## src/rtl/reflet_uart_pkg.sv

```systemverilog
// reflet_uart_pkg: register offsets, STATUS bit positions and FSM
// encodings shared by the reflet UART with FIFOs.
package reflet_uart_pkg;

    localparam logic [2:0] REG_TXDATA = 3'd0;
    localparam logic [2:0] REG_RXDATA = 3'd1;
    localparam logic [2:0] REG_STATUS = 3'd2;
    localparam logic [2:0] REG_DIV    = 3'd3;
    localparam logic [2:0] REG_IRQEN  = 3'd4;

    localparam int STAT_TX_FULL  = 0;
    localparam int STAT_TX_EMPTY = 1;
    localparam int STAT_RX_EMPTY = 2;
    localparam int STAT_RX_FULL  = 3;
    localparam int STAT_OVERRUN  = 4;
    localparam int STAT_TX_BUSY  = 5;

    typedef enum logic [1:0] {
        TX_IDLE,
        TX_START,
        TX_DATA,
        TX_STOP
    } tx_state_t;

    typedef enum logic [1:0] {
        RX_IDLE,
        RX_START,
        RX_DATA,
        RX_STOP
    } rx_state_t;

endpackage

```

## src/rtl/reflet_fifo.sv

```systemverilog
// reflet_fifo: synchronous FIFO of 2**depth_log2 entries.
// Ports: clk, reset (sync, active-high), push/din, pop/dout (head, 0 when
// empty), full, empty. Push on full succeeds only if a pop frees a slot;
// pop on empty is ignored.
module reflet_fifo #(
    parameter int width      = 8,
    parameter int depth_log2 = 4
) (
    input  logic             clk,
    input  logic             reset,
    input  logic             push,
    input  logic             pop,
    input  logic [width-1:0] din,
    output logic [width-1:0] dout,
    output logic             full,
    output logic             empty
);
    localparam int DEPTH = 1 << depth_log2;
    localparam logic [depth_log2:0] CNT_FULL = {1'b1, {depth_log2{1'b0}}};

    logic [width-1:0]      mem_q [DEPTH];
    logic [depth_log2-1:0] wr_ptr_q, wr_ptr_d;
    logic [depth_log2-1:0] rd_ptr_q, rd_ptr_d;
    logic [depth_log2:0]   count_q, count_d;
    logic                  do_push, do_pop;

    assign empty   = (count_q == '0);
    assign full    = (count_q == CNT_FULL);
    assign do_pop  = pop && !empty;
    assign do_push = push && (!full || do_pop);
    assign dout    = empty ? '0 : mem_q[rd_ptr_q];

    always_comb begin
        wr_ptr_d = wr_ptr_q;
        rd_ptr_d = rd_ptr_q;
        count_d  = count_q;
        if (do_push) wr_ptr_d = wr_ptr_q + depth_log2'(1);
        if (do_pop) rd_ptr_d = rd_ptr_q + depth_log2'(1);
        if (do_push && !do_pop) begin
            count_d = count_q + (depth_log2 + 1)'(1);
        end else if (do_pop && !do_push) begin
            count_d = count_q - (depth_log2 + 1)'(1);
        end
    end

    always_ff @(posedge clk) begin
        if (reset) begin
            wr_ptr_q <= '0;
            rd_ptr_q <= '0;
            count_q  <= '0;
        end else begin
            wr_ptr_q <= wr_ptr_d;
            rd_ptr_q <= rd_ptr_d;
            count_q  <= count_d;
        end
    end

    always_ff @(posedge clk) begin
        if (do_push) mem_q[wr_ptr_q] <= din;
    end

endmodule

```

## src/rtl/reflet_uart_fifo.sv

```systemverilog
// reflet_uart_fifo: memory-mapped UART with TX/RX FIFOs, runtime baud
// divisor and line status, for the OR-combined reflet data bus.
// Ports: clk, reset (sync, active-high), enable/addr/write_en/data_in,
// data_out (0 when unselected), rx/tx (serial, idle high).
// Build option REFLET_UART_INTERRUPT_EN adds irq and the IRQEN register.
module reflet_uart_fifo
    import reflet_uart_pkg::*;
#(
    parameter int base_addr_size  = 15,
    parameter int base_addr       = 0,
    parameter int clk_freq        = 1000000,
    parameter int baud_rate       = 9600,
    parameter int fifo_depth_log2 = 4
) (
    input  logic                      clk,
    input  logic                      reset,
    input  logic                      enable,
    input  logic [base_addr_size-1:0] addr,
    input  logic                      write_en,
    input  logic [7:0]                data_in,
    output logic [7:0]                data_out,
    input  logic                      rx,
    output logic                      tx
`ifdef REFLET_UART_INTERRUPT_EN
    ,
    output logic                      irq
`endif
);
    localparam int DIV_INT = clk_freq / baud_rate - 1;
    localparam logic [15:0] DIV_RST = DIV_INT[15:0];
`ifdef REFLET_UART_INTERRUPT_EN
    localparam int NUM_REGS = 5;
`else
    localparam int NUM_REGS = 4;
`endif
    localparam logic [base_addr_size-1:0] BASE = base_addr[base_addr_size-1:0];
    localparam logic [base_addr_size-1:0] NREGS = NUM_REGS[base_addr_size-1:0];

    // Bus decode; addresses below base wrap to large offsets and miss.
    logic [base_addr_size-1:0] off;
    logic [2:0] off3;
    logic sel, acc_start, acc_wr, acc_rd;

    assign off  = addr - BASE;
    assign off3 = off[2:0];
    assign sel  = enable && (off < NREGS);

    logic       prev_sel_q, prev_sel_d;
    logic [2:0] prev_off_q, prev_off_d;
    logic       prev_we_q, prev_we_d;

    // Side effects fire only on the first cycle of a held access.
    assign acc_start = sel && (!prev_sel_q || prev_off_q != off3
                               || prev_we_q != write_en);
    assign acc_wr = acc_start && write_en;
    assign acc_rd = acc_start && !write_en;

    logic tx_push, tx_pop, tx_full, tx_empty;
    logic rx_push, rx_pop, rx_full, rx_empty, rx_drop;
    logic [7:0] tx_dout, rx_dout;
    logic stat_rd, div_wr, tx_busy;

    assign tx_push = acc_wr && off3 == REG_TXDATA;
    assign rx_pop  = acc_rd && off3 == REG_RXDATA;
    assign stat_rd = acc_rd && off3 == REG_STATUS;
    assign div_wr  = acc_wr && off3 == REG_DIV;
    assign rx_drop = rx_push && rx_full && !rx_pop;

    logic [15:0] divisor_q, divisor_d;
    logic div_hi_q, div_hi_d;
    logic overrun_q, overrun_d;

    always_comb begin
        divisor_d  = divisor_q;
        div_hi_d   = div_hi_q;
        overrun_d  = overrun_q;
        prev_sel_d = sel;
        prev_off_d = off3;
        prev_we_d  = write_en;
        if (div_wr) begin
            if (div_hi_q) divisor_d[15:8] = data_in;
            else divisor_d[7:0] = data_in;
            div_hi_d = !div_hi_q;
        end
        if (stat_rd) overrun_d = 1'b0;
        if (rx_drop) overrun_d = 1'b1;
    end

    always_ff @(posedge clk) begin
        if (reset) begin
            divisor_q  <= DIV_RST;
            div_hi_q   <= 1'b0;
            overrun_q  <= 1'b0;
            prev_sel_q <= 1'b0;
            prev_off_q <= '0;
            prev_we_q  <= 1'b0;
        end else begin
            divisor_q  <= divisor_d;
            div_hi_q   <= div_hi_d;
            overrun_q  <= overrun_d;
            prev_sel_q <= prev_sel_d;
            prev_off_q <= prev_off_d;
            prev_we_q  <= prev_we_d;
        end
    end

    // Transmitter: the divisor is latched per frame so DIV writes
    // only affect the next frame.
    tx_state_t   tx_state_q;
    logic        tx_q;
    logic [15:0] tx_cnt_q, tx_div_q;
    logic [2:0]  tx_idx_q;
    logic [7:0]  tx_shift_q;
    logic        tx_bit_end;

    assign tx_bit_end = (tx_cnt_q == '0);
    assign tx_pop = !tx_empty && (tx_state_q == TX_IDLE
                    || (tx_state_q == TX_STOP && tx_bit_end));
    assign tx_busy = (tx_state_q != TX_IDLE) || !tx_empty;
    assign tx = tx_q;

    always_ff @(posedge clk) begin
        if (reset) begin
            tx_state_q <= TX_IDLE;
            tx_q       <= 1'b1;
            tx_cnt_q   <= '0;
            tx_div_q   <= DIV_RST;
            tx_idx_q   <= '0;
            tx_shift_q <= '0;
        end else begin
            tx_cnt_q <= tx_cnt_q - 16'd1;
            unique case (tx_state_q)
                TX_IDLE, TX_STOP: begin
                    if (tx_pop) begin
                        tx_state_q <= TX_START;
                        tx_q       <= 1'b0;
                        tx_cnt_q   <= divisor_q;
                        tx_div_q   <= divisor_q;
                        tx_shift_q <= tx_dout;
                    end else if (tx_state_q == TX_STOP && tx_bit_end) begin
                        tx_state_q <= TX_IDLE;
                    end
                end
                TX_START: begin
                    if (tx_bit_end) begin
                        tx_state_q <= TX_DATA;
                        tx_q       <= tx_shift_q[0];
                        tx_shift_q <= tx_shift_q >> 1;
                        tx_cnt_q   <= tx_div_q;
                        tx_idx_q   <= '0;
                    end
                end
                TX_DATA: begin
                    if (tx_bit_end) begin
                        tx_cnt_q <= tx_div_q;
                        if (tx_idx_q == 3'd7) begin
                            tx_state_q <= TX_STOP;
                            tx_q       <= 1'b1;
                        end else begin
                            tx_q       <= tx_shift_q[0];
                            tx_shift_q <= tx_shift_q >> 1;
                            tx_idx_q   <= tx_idx_q + 3'd1;
                        end
                    end
                end
            endcase
        end
    end

    // Receiver: 2-flop synchroniser, falling-edge start detect,
    // start bit rechecked half a bit later to reject glitches.
    rx_state_t   rx_state_q;
    logic        rx_meta_q, rx_sync_q, rx_prev_q;
    logic [15:0] rx_cnt_q, rx_div_q;
    logic [2:0]  rx_idx_q;
    logic [7:0]  rx_shift_q;
    logic        rx_bit_end;

    assign rx_bit_end = (rx_cnt_q == '0);
    assign rx_push = rx_state_q == RX_STOP && rx_bit_end && rx_sync_q;

    always_ff @(posedge clk) begin
        if (reset) begin
            rx_meta_q  <= 1'b1;
            rx_sync_q  <= 1'b1;
            rx_prev_q  <= 1'b1;
            rx_state_q <= RX_IDLE;
            rx_cnt_q   <= '0;
            rx_div_q   <= DIV_RST;
            rx_idx_q   <= '0;
            rx_shift_q <= '0;
        end else begin
            rx_meta_q <= rx;
            rx_sync_q <= rx_meta_q;
            rx_prev_q <= rx_sync_q;
            rx_cnt_q  <= rx_cnt_q - 16'd1;
            unique case (rx_state_q)
                RX_IDLE: begin
                    if (rx_prev_q && !rx_sync_q) begin
                        rx_state_q <= RX_START;
                        rx_cnt_q   <= divisor_q >> 1;
                        rx_div_q   <= divisor_q;
                    end
                end
                RX_START: begin
                    if (rx_bit_end) begin
                        if (rx_sync_q) begin
                            rx_state_q <= RX_IDLE;
                        end else begin
                            rx_state_q <= RX_DATA;
                            rx_cnt_q   <= rx_div_q;
                            rx_idx_q   <= '0;
                        end
                    end
                end
                RX_DATA: begin
                    if (rx_bit_end) begin
                        rx_shift_q <= {rx_sync_q, rx_shift_q[7:1]};
                        rx_cnt_q   <= rx_div_q;
                        if (rx_idx_q == 3'd7) rx_state_q <= RX_STOP;
                        else rx_idx_q <= rx_idx_q + 3'd1;
                    end
                end
                RX_STOP: begin
                    if (rx_bit_end) rx_state_q <= RX_IDLE;
                end
            endcase
        end
    end

    reflet_fifo #(
        .width     (8),
        .depth_log2(fifo_depth_log2)
    ) u_tx_fifo (
        .clk  (clk),
        .reset(reset),
        .push (tx_push),
        .pop  (tx_pop),
        .din  (data_in),
        .dout (tx_dout),
        .full (tx_full),
        .empty(tx_empty)
    );

    reflet_fifo #(
        .width     (8),
        .depth_log2(fifo_depth_log2)
    ) u_rx_fifo (
        .clk  (clk),
        .reset(reset),
        .push (rx_push),
        .pop  (rx_pop),
        .din  (rx_shift_q),
        .dout (rx_dout),
        .full (rx_full),
        .empty(rx_empty)
    );

    logic [7:0] status;

    always_comb begin
        status = '0;
        status[STAT_TX_FULL]  = tx_full;
        status[STAT_TX_EMPTY] = tx_empty;
        status[STAT_RX_EMPTY] = rx_empty;
        status[STAT_RX_FULL]  = rx_full;
        status[STAT_OVERRUN]  = overrun_q;
        status[STAT_TX_BUSY]  = tx_busy;
    end

`ifdef REFLET_UART_INTERRUPT_EN
    logic [2:0] irq_en_q, irq_en_d;
    logic irq_q, irq_d;

    always_comb begin
        irq_en_d = irq_en_q;
        if (acc_wr && off3 == REG_IRQEN) irq_en_d = data_in[2:0];
        irq_d = |(irq_en_q & {overrun_q, tx_empty, !rx_empty});
    end

    always_ff @(posedge clk) begin
        if (reset) begin
            irq_en_q <= '0;
            irq_q    <= 1'b0;
        end else begin
            irq_en_q <= irq_en_d;
            irq_q    <= irq_d;
        end
    end

    assign irq = irq_q;
`endif

    always_comb begin
        data_out = '0;
        if (sel) begin
            case (off3)
                REG_RXDATA: data_out = rx_dout;
                REG_STATUS: data_out = status;
                REG_DIV: data_out = div_hi_q ? divisor_q[15:8] : divisor_q[7:0];
`ifdef REFLET_UART_INTERRUPT_EN
                REG_IRQEN: data_out = {5'd0, irq_en_q};
`endif
                default: data_out = '0;
            endcase
        end
    end

endmodule

```

## config.mk

```make
export PLATFORM = asap7
export DESIGN_NAME = reflet_uart_fifo
export DESIGN_NICKNAME = d
export VERILOG_FILES = /design/src/rtl/reflet_uart_pkg.sv /design/src/rtl/reflet_fifo.sv /design/src/rtl/reflet_uart_fifo.sv
export SDC_FILE = /design/constraint.sdc
export NUM_CORES = 1
export LEC_CHECK = 0
export BUFFER_PORTS_ARGS = -buffer_cell BUFx2_ASAP7_75t_R
export CORE_ASPECT_RATIO = 0.8
export CORE_MARGIN = 1
export CORE_UTILIZATION = 55
export CORNER = BC
export CTS_BUF_LIST = BUFx16f_ASAP7_75t_R
export CTS_CLUSTER_DIAMETER = 50
export DETAILED_ROUTE_END_ITERATION = 6
export GPL_TIMING_DRIVEN = 0
export PLACE_DENSITY = 0.84
export REMOVE_ABC_BUFFERS = 1
export SLEW_MARGIN = 20
export SYNTH_ARGS = -nofsm -noshare
export SYNTH_HDL_FRONTEND = slang
export SYNTH_SLANG_ARGS = --single-unit
```

## constraint.sdc

```tcl
# times in ps, capacitances in fF
create_clock -name clk -period 350 [get_ports clk]
set_input_delay 35 -clock clk [delete_from_list [all_inputs] [get_ports clk]]
set_output_delay 35 -clock clk [all_outputs]
set_load 1 [all_outputs]
```

==> out/results.tsv, run 1 <==
stage	metric	value	unit
logic_synthesis	syn_avg_cell_area	0.127	um^2
clocking	cts.sinks	407	
timing	rsz0062_at_grt	false	
timing	slew_headroom	0.433	
timing	min_period_over_period	0.976	
power_and_ir_drop	p_seq_frac	0.441	
floorplan	std_cell_rows	76	
power_and_ir_drop	irDropWorstVdd	8.67	mV
floorplan	core	533	um^2
power_and_ir_drop	power.leakage	218	nW
worst_setup_path	cp_max_fo	43	
clocking	cts_tree	done	
clocking	clockBufferDepth	3	
route	ant_nets	0	
timing	timing.final.hold_violations	0	
logic_synthesis	async_flop_share	0	
worst_hold_path	hold_path_class	in2reg	
run	maxCapViolCount	0	
power_and_ir_drop	p_int	3.27	mW
route	vias	19600	
route	drc	0	
clocking	cts_root_buf	BUFx16f	
global_route	top_usage_layer	M2	
clocking	clkLatencyLatePin	60	ps
worst_setup_path	r2r_start	u_tx_fifo.count_q[1]	
power_and_ir_drop	switching_share	0.309	
logic_synthesis	yosysUniqueCellTypes	46	
logic_synthesis	yosysWarnings	1	
route	dr.pass1.iters	6	
layout	n_antenna_cell	0	
global_route	grtUsagem2	0.255	
power_and_ir_drop	p_comb_frac	0.311	
floorplan	io_pins	37	
power_and_ir_drop	totalPowerFinal	4.73	mW
place	dp_hpwl	3840	um
floorplan	dieHeight	22.8	um
worst_hold_path	min_from	addr[0]	
route	drt_iter0_drc	491	
worst_setup_path	crit_path_start_kind	flop	
floorplan	die_x	28.0	um
clocking	path_clk_slew	16	ps
timing	fmax	2930	MHz
place	dp_slack	-77.3	ps
timing	setup_slack	8.55	ps
layout	syn_to_final_growth	1.44	%
clocking	htreeDepth	1	
logic_synthesis	synth-seq-cells	407	
layout	layout.nets	2256	
place	place_congestion	0.581	
global_route	grtUsageTotal	0.103	
logic_synthesis	synthSimpleGateAreaFrac	0.255	
clocking	cts_made_buffers	21	
logic_synthesis	ys_seq_area_frac	0.398	
floorplan	die_area	639	um^2
outcome	status	completed	
logic_synthesis	synth_area	298	um^2
global_route	overflow	0	
global_route	use_m3	0.208	
logic_synthesis	synth_compound_area_frac	0.240	
layout	mostFrequentLayoutCells	DFFHQNx1 (398), NAND2x1 (361), OA21x2 (211), INVx1 (201), OA211x2 (172)	
route	viasPerCell	8.07	
route	wl_per_cell	2.35	um
global_route	use_m4	0.0221	
power_and_ir_drop	switchingPower	1.46	mW
route	wl	5700	um
logic_synthesis	synthCells	2341	
global_route	grt_pass1_vias	17700	
worst_setup_path	cp_data_arrival_time	306	ps
timing	clock-skew-final	8.06	ps
power_and_ir_drop	clkPwrFrac	0.248	
timing	worst_pin_slew	181	ps
logic_synthesis	synthFlopType	DFFHQNx1	
timing	slew_viol_final	0	
layout	drive_gt1_frac	0.343	
worst_setup_path	endpoint_kind	output port	
global_route	grt_pass1_wl	8910	um
layout	mostFrequentLayoutCell	DFFHQNx1	
place	portBuffers	36	
logic_synthesis	yosys.area_share.adder	0.00113	
logic_synthesis	synth_comb_area_leader	simple AND/OR/NAND/NOR gates	
worst_setup_path	critPathKind	reg2out	
power_and_ir_drop	power_density	15700	nW/um^2
timing	setup_viol	0	
floorplan	start_util	0.559	
global_route	grt_max_degree	71	
worst_setup_path	required	315	ps
logic_synthesis	synthXorXnorAreaFrac	0.0242	
timing	period_needed	341	ps
## registers in the layout (all words and copies together), names as in the netlist, 5 cells and up, named ones only
name,flops
u_tx_fifo.mem_q,128
rx_cnt_q,16
u_rx_fifo.count_q,5
rx_shift_q,8
tx_div_q,16
u_rx_fifo.mem_q,128
rx_div_q,16
u_tx_fifo.count_q,5
tx_shift_q,8
divisor_q,16
tx_cnt_q,16
## synth_stat cells, types with 3 or more instances
cell type  count  area share
AND5x1         8      0.0031
OR2x2         44       0.013
BUFx2        148       0.036
NOR2x1        57       0.017
NAND2x1      361        0.11
OAI21x1       14      0.0055
OAI22x1        3      0.0015
BUFx6f         9      0.0044
AND4x2         6      0.0023
AOI21x1      134       0.052
OR3x4          3      0.0013
OR3x1         84       0.025
OA21x2       211       0.072
BUFx4f         5      0.0020
INVx1        200       0.029
AOI211x1       7      0.0041
AND4x1        14      0.0048
DFFHQNx1     407        0.40
OA22x2         5      0.0024
OR5x1          8      0.0031
AND3x1        69       0.020
AO32x1         7      0.0027
AO221x1        9      0.0044
BUFx3         25      0.0073
AO21x1        78       0.023
OR4x2          6      0.0023
OA211x2      172       0.067
XNOR2x2       23       0.012
XOR2x2        22       0.012
AND2x2       168       0.049
OR4x1         16      0.0055
## logic make-up after synthesis
| group | count (synthesis) |
|---|---|
| simple gates | 849 |
| compound gates | 647 |
| flops | 407 |
| buf+inv | 391 |
| fa+ha+maj | 2 |
| xor+xnor | 45 |
## power groups by stage
| stage | combinational [mW] | sequential (mW) | clock, mW |
|---|---|---|---|
| finish | 1.47 | 2.09 | 1.17 |
| global route | 1.53 | 2.09 | 1.22 |
| CTS | 1.46 | 2.09 | 1.17 |
| detailed placement | 1.46 | 2.15 | 0 |
| global placement | 1.35 | 2.20 | 0 |
| floorplan | 1.21 | 2.18 | 0 |
## area by class of cell
type | count | area (um^2)
well taps | 191 | 5.57
repair buffers | 52 | 5.83
flip-flops and latches | 407 | 119
multi-input cells | 1544 | 155
inverters | 201 | 8.91
fillers | 2555 | 231
clock inverters | 15 | 0.860
clock buffers | 21 | 6.74
## path summary, 6_finish.rpt
kind | endpoint | slack [ps] | cells after the start
worst max-delay path | data_out[4] | 9 | 9
worst min-delay path | prev_off_q[0] | 9 | 3
worst max register to register | u_tx_fifo.count_q[3] | 10 | 11
worst min register to register | rx_sync_q | 31 | 1
## per-layer routing
metal / vias to the layer above / routed length, um
M7: - / 0
M3: 1112 / 2780
M6: 0 / 0
M5: 0 / 128
M1: 7590 / -
M2: 10800 / 2210
M4: 111 / 590
## per-stage QoR
step	area (um^2)	std cells	hold WS, ps	TNS (ps)	util
after floorplan	283	2151	29.7	-1726	-
after global placement	291	2378	31.0	-10680	0.546
after detailed placement	293	2384	31.1	-739	0.549
after CTS	301	2429	4.10	0	0.565
after global routing	302	2431	6.07	0	0.567
final	302	2431	8.86	0	0.567
## critical path: stages, from the launching register on
cell and delay [ps]:
DFFHQNx3 52, BUFx16f 20, BUFx16f 22, NAND2x1 11, OA211x2 30, OR3x1 23
AND3x1 14, OA21x2 18, OA21x2 17, BUFx2 14
## timing repair
action / CTS / global route
hold buffers: 6 / 0
resized for setup: 8 / 10
pin swaps: 1 / 1
endpoints found under the hold margin: 5 / 0
setup buffers: 2 / 0
endpoints found under the setup margin: 18 / 15
cloned: 1 / 0
Power figures use the tool's default switching activity.
==> inputs of run 2 (changes only) <==
--- a/config.mk
+++ b/config.mk
@@ -8,13 +8,13 @@
 export BUFFER_PORTS_ARGS = -buffer_cell BUFx2_ASAP7_75t_R
 export CORE_ASPECT_RATIO = 0.8
 export CORE_MARGIN = 1
-export CORE_UTILIZATION = 55
+export CORE_UTILIZATION = 30
 export CORNER = BC
 export CTS_BUF_LIST = BUFx16f_ASAP7_75t_R
 export CTS_CLUSTER_DIAMETER = 50
 export DETAILED_ROUTE_END_ITERATION = 6
 export GPL_TIMING_DRIVEN = 0
-export PLACE_DENSITY = 0.84
+export PLACE_DENSITY = 0.57
 export REMOVE_ABC_BUFFERS = 1
 export SLEW_MARGIN = 20
 export SYNTH_ARGS = -nofsm -noshare
==> run 2 against run 1 <==
  * Sequential power hardly changed
  * Register-to-register slack improved by 6 ps
  * Critical endpoint is now data_out[3]
  * Cell area is 1.2% higher
  * Clock skew down 1.2 ps
  * Critical path depth decreased by 2
  * Combinational power about the same
  * First-iteration DRC count shrank 7.3%
  * Via count shrank 1.2%
  * Core utilization fell by 26 points
==> out/results.tsv, run 2 (same netlist as run 1, synthesis figures left out) <==
stage	metric	value	unit
place	dp_hpwl	4210	um
floorplan	io_pins	37	
worst_setup_path	crit_path_start_kind	flop	
layout	mostFrequentLayoutCells	DFFHQNx1 (402), NAND2x1 (361), OA21x2 (211), INVx1 (198), OA211x2 (172)	
floorplan	dieHeight	30.2	um
timing	slew_viol_final	0	
timing	setup_slack	8.61	ps
route	vias	19400	
clocking	clockBufferDepth	3	
timing	slew_headroom	0.414	
floorplan	core	989	um^2
route	viasPerCell	7.73	
timing	clock-skew-final	6.88	ps
global_route	grt_max_degree	49	
layout	fin_area	306	um^2
timing	worst_pin_slew	187	ps
layout	syn_to_final_growth	2.64	%
layout	n_antenna_cell	0	
floorplan	die_area	1120	um^2
worst_setup_path	required	315	ps
route	drt_iter0_drc	455	
place	portBuffers	36	
run	maxCapViolCount	0	
timing	period_needed	341	ps
place	place_area	295	um^2
timing	timing.final.hold_violations	0	
place	place_inst	2455	
outcome	status	completed	
timing	hold_slack	9.09	ps
worst_hold_path	hold_path_class	in2reg	
layout	mostFrequentLayoutCell	DFFHQNx1	
worst_setup_path	cp_max_fo	48	
floorplan	die_x	37.2	um
clocking	cts.sinks	407	
timing	min_period_over_period	0.975	
clocking	clkLatencyLatePin	63	ps
global_route	grtUsageTotal	0.0654	
layout	register_area	119	um^2
timing	setup_viol	0	
global_route	grt_pass1_vias	17700	
route	ant_nets	0	
route	drc	0	
power_and_ir_drop	irDropWorstVdd	6.44	mV
floorplan	std_cell_rows	104	
power_and_ir_drop	totalPowerFinal	4.88	mW
clocking	cts_made_buffers	23	
clocking	cts_root_buf	BUFx16f	
clocking	cts_tree	done	
layout	multi_input_area	156	um^2
worst_setup_path	cp_data_arrival_time	306	ps
route	wl	6320	um
place	dp_slack	-99.4	ps
layout	reg.largest.list	u_rx_fifo.mem_q (128), u_tx_fifo.mem_q (128)	
layout	fin_cells	2508	
global_route	overflow	0	
worst_setup_path	endpoint_kind	output port	
layout	fill_cells	4306	
route	dr.pass1.iters	4	
floorplan	start_util	0.301	
layout	layout.nets	2261	
power_and_ir_drop	power.leakage	219	nW
layout	drive_gt1_frac	0.344	
route	wl_per_cell	2.52	um
timing	fmax	2930	MHz
clocking	path_clk_slew	13	ps
worst_setup_path	critPathKind	reg2out	
clocking	htreeDepth	1	
place	place_congestion	0.543	
timing	rsz0062_at_grt	false	
global_route	grt_pass1_wl	9550	um
power_and_ir_drop	power_density	16000	nW/um^2
[run 2: path summary, 6_finish.rpt]
kind / from / slack, ps / to / depth (start not counted)
max reg2reg: tx_cnt_q[0] / 15 / u_tx_fifo.count_q[3] / 11
min: reset / 9 / tx_div_q[13] / 2
min reg2reg: rx_meta_q / 31 / rx_sync_q / 1
max: flop / 9 / data_out[3] / 7
[run 2: power breakdown]
group / internal [mW] / leakage [nW] / switching, mW
clock: 0.647 / 8.56 / 0.649
combinational: 0.764 / 155 / 0.730
sequential: 1.95 / 56.3 / 0.146
[run 2: worst max-delay path: stages, from the launching register on]
cell	delay, ps
DFFHQNx3	72
BUFx16f	30
OA211x2	37
OR3x1	24
AND3x1	14
OA21x2	16
OA21x2	17
BUFx2	14
[run 2: final cells by class]
| cell class | instances | area share |
|---|---|---|
| flip-flops and latches | 407 | 0.388 |
| well taps | 261 | 0.0249 |
| clock buffers | 24 | 0.0252 |
| inverters | 201 | 0.0291 |
| multi-input cells | 1545 | 0.509 |
| repair buffers | 54 | 0.0195 |
| clock inverters | 16 | 0.00434 |
[run 2: layer usage]
| layer | share of wire | routed length (um) | vias to the layer above | GRT usage |
|---|---|---|---|---|
| M1 | - | - | 7605 | - |
| M2 | 0.44 | 2790 | 10900 | 0.164 |
| M3 | 0.48 | 3020 | 808 | 0.133 |
| M4 | 0.065 | 410 | 87 | 0.0114 |
| M5 | 0.017 | 105 | 0 | 0.00845 |
| M6 | 0 | 0 | 0 | 0 |
| M7 | 0 | 0 | - | 0 |
[run 2: metrics by stage]
step           TNS, ps  utilization
2_1_floorplan    -1726            -
3_3_place_gp    -11176        0.296
3_5_place_dp      -991        0.299
4_1_cts              0        0.309
5_1_grt              0        0.309
6_report             0        0.309
[run 2: timing repair]
action	in CTS	in global routing
resized for setup	9	2
cloned	1	1
setup buffers	3	2
pin swaps	1	1
endpoints found under the hold margin	5	0
setup endpoints to repair	18	16
hold buffers	6	0
==> inputs of run 3 (changes only) <==
--- a/config.mk
+++ b/config.mk
@@ -5,7 +5,7 @@
 export SDC_FILE = /design/constraint.sdc
 export NUM_CORES = 1
 export LEC_CHECK = 0
-export BUFFER_PORTS_ARGS = -buffer_cell BUFx2_ASAP7_75t_R
+export BUFFER_PORTS_ARGS = -buffer_cell BUFx4_ASAP7_75t_R
 export CORE_ASPECT_RATIO = 0.8
 export CORE_MARGIN = 1
 export CORE_UTILIZATION = 30
==> run 3 against run 2 <==
  * Non-clock buffer count increased by 8
  * Maximum frequency decreased by 1.4%
  * Critical path depth increased by 1
  * First-iteration DRC count decreased by 18%
  * Sequential share of layout area decreased by 0.17 points
  * Register-to-register slack got worse by 4 ps
  * Critical endpoint unchanged
  * Largest cell class unchanged
  * Largest power group unchanged
==> out/results.tsv, run 3 (same netlist as run 1, synthesis figures left out) <==
stage	metric	value	unit
worst_hold_path	min_from	addr[1]	
timing	rsz0062_at_grt	false	
floorplan	die_area	1120	um^2
layout	n_antenna_cell	0	
worst_setup_path	crit_chain	BUFx16f -> BUFx16f -> OA211x2 -> OR3x1 -> AND3x1 -> OA21x2 -> OA21x2 -> BUFx4	
floorplan	dieHeight	30.2	um
place	place_inst	2454	
worst_setup_path	endpoint_kind	output port	
clocking	cts_tree	done	
worst_setup_path	critPathMaxStageDelay	53	ps
clocking	cts_made_buffers	23	
power_and_ir_drop	power.leakage	221	nW
route	vias	19500	
route	viasPerCell	7.76	
timing	period_needed	346	ps
worst_setup_path	crit_slowest_cell	DFFHQNx3	
timing	fmax	2890	MHz
timing	hold_slack	10.0	ps
layout	layout.nets	2269	
layout	fin_cells	2518	
route	dr.pass1.iters	4	
place	place_congestion	0.556	
worst_setup_path	cp_data_arrival_time	311	ps
global_route	grtUsageTotal	0.0652	
timing	setup_tns	0	ps
route	drt_iter0_drc	373	
clocking	cts_root_buf	BUFx16f	
route	wl	6270	um
route	wl_per_cell	2.49	um
worst_hold_path	whs_path_depth	3	
clocking	path_clk_slew	14	ps
clocking	htreeDepth	1	
layout	syn_to_final_growth	3.08	%
place	dp_hpwl	4170	um
floorplan	io_pins	37	
timing	worst_pin_slew	192	ps
global_route	grt_pass1_wl	9480	um
timing	min_period_over_period	0.990	
power_and_ir_drop	power_density	15900	nW/um^2
route	ant_nets	0	
timing	clock-skew-final	7.56	ps
clocking	cts.sinks	407	
worst_setup_path	critPathBufInv	3	
timing	slew_viol_final	0	
worst_setup_path	rr_worst_depth	11	
timing	slew_headroom	0.399	
global_route	grt_pass1_vias	17700	
outcome	status	completed	
floorplan	core	989	um^2
timing	setup_viol	0	
worst_hold_path	hold_path_class	in2reg	
worst_setup_path	critPathKind	reg2out	
worst_hold_path	hold_path_end	prev_off_q[1]	
layout	mostFrequentLayoutCells	DFFHQNx1 (402), NAND2x1 (361), OA21x2 (211), INVx1 (199), OA211x2 (172)	
run	maxCapViolCount	0	
layout	drive_gt1_frac	0.346	
floorplan	std_cell_rows	104	
worst_setup_path	required	315	ps
clocking	clkLatencyLatePin	63	ps
layout	mostFrequentLayoutCell	DFFHQNx1	
route	drc	0	
worst_setup_path	crit_path_start_kind	flop	
worst_setup_path	r2r_start	tx_cnt_q[0]	
floorplan	die_x	37.2	um
worst_setup_path	cp_top_family	compound AO/OA/AOI/OAI gates	
global_route	overflow	0	
clocking	clockBufferDepth	3	
worst_setup_path	worst_r2r_endpoint	u_tx_fifo.count_q[3]	
layout	reg.largest.list	u_rx_fifo.mem_q (128), u_tx_fifo.mem_q (128)	
layout	fill_cells	4290	
worst_setup_path	r2r_slack	11	ps
floorplan	start_util	0.301	
place	portBuffers	36	
timing	timing.final.hold_violations	0	
worst_setup_path	cp_max_fo	39	
power_and_ir_drop	irDropWorstVdd	6.49	mV
global_route	grt_max_degree	71	
[run 3: changes by cell type in the layout (fill, tap and decap cells not counted)]
cell,change
BUFx4,+36
BUFx2,-28
BUFx3,+2
BUFx16f,-1
BUFx6f,-1
CKINVDCx5p33,-1
INVx1,+1
INVx2,-1
INVx3,+1
INVx5,+1
INVx8,+1
[run 3: power by group]
part	total, mW	internal, mW	leakage (nW)	switching (mW)
Clock	1.31	0.651	8.71	0.656
Combinational	1.49	0.768	156	0.726
Sequential	2.10	1.95	56.3	0.148
Total	4.90	3.37	221	1.53
[run 3: area by class of cell]
cell class	instances	area (um^2)	area share
clock inverter	18	1.31	0.00427
inverter	201	8.89	0.0290
timing repair buffer	62	7.32	0.0238
multi-input combinational	1545	156	0.506
tap	261	7.61	0.0248
clock buffer	24	7.70	0.0251
sequential	407	119	0.387
[run 3: tightest hold or removal path: stages]
cell    delay (ps)
BUFx2           11
BUFx4           21
AND2x2          16
[run 3: worst max-delay path by stage]
stage	depth (start not counted)	to	slack, ps
3_3_place_gp	6	data_out[7]	-236
6_report	8	data_out[3]	4
3_5_place_dp	7	tx_shift_q[5]	-98
5_1_grt	7	data_out[5]	1
4_1_cts	7	tx_shift_q[1]	4
2_1_floorplan	5	data_out[7]	-144
[run 3: repair_timing]
item / CTS / global route
pin swaps: 1 / 1
setup buffers: 6 / 0
gates resized for setup: 11 / 0
hold buffers: 14 / 0
endpoints found under the hold margin: 63 / 0
setup endpoints to repair: 18 / 8
cloned: 1 / 1
[run 3: metal layers]
metal / share of wire / global-route usage / vias to the layer above / wire length (um)
M7: 0 / 0 / - / 0
M6: 0 / 0 / 0 / 0
M5: 0.021 / 0.0111 / 0 / 129
M4: 0.057 / 0.00852 / 79 / 358
M3: 0.47 / 0.130 / 872 / 2940
M2: 0.45 / 0.166 / 11000 / 2850
M1: - / - / 7623 / -
[run 3: stage by stage]
step                setup WS, ps  utilization  power [mW]  instance area, um^2
global placement            -236        0.297        3.58                  294
finish                      3.62        0.311        4.90                  307
global route                1.39        0.311        5.03                  307
detailed placement         -98.0        0.299        3.63                  296
CTS                         4.17        0.310        4.90                  307
floorplan                   -144            -        3.39                  283
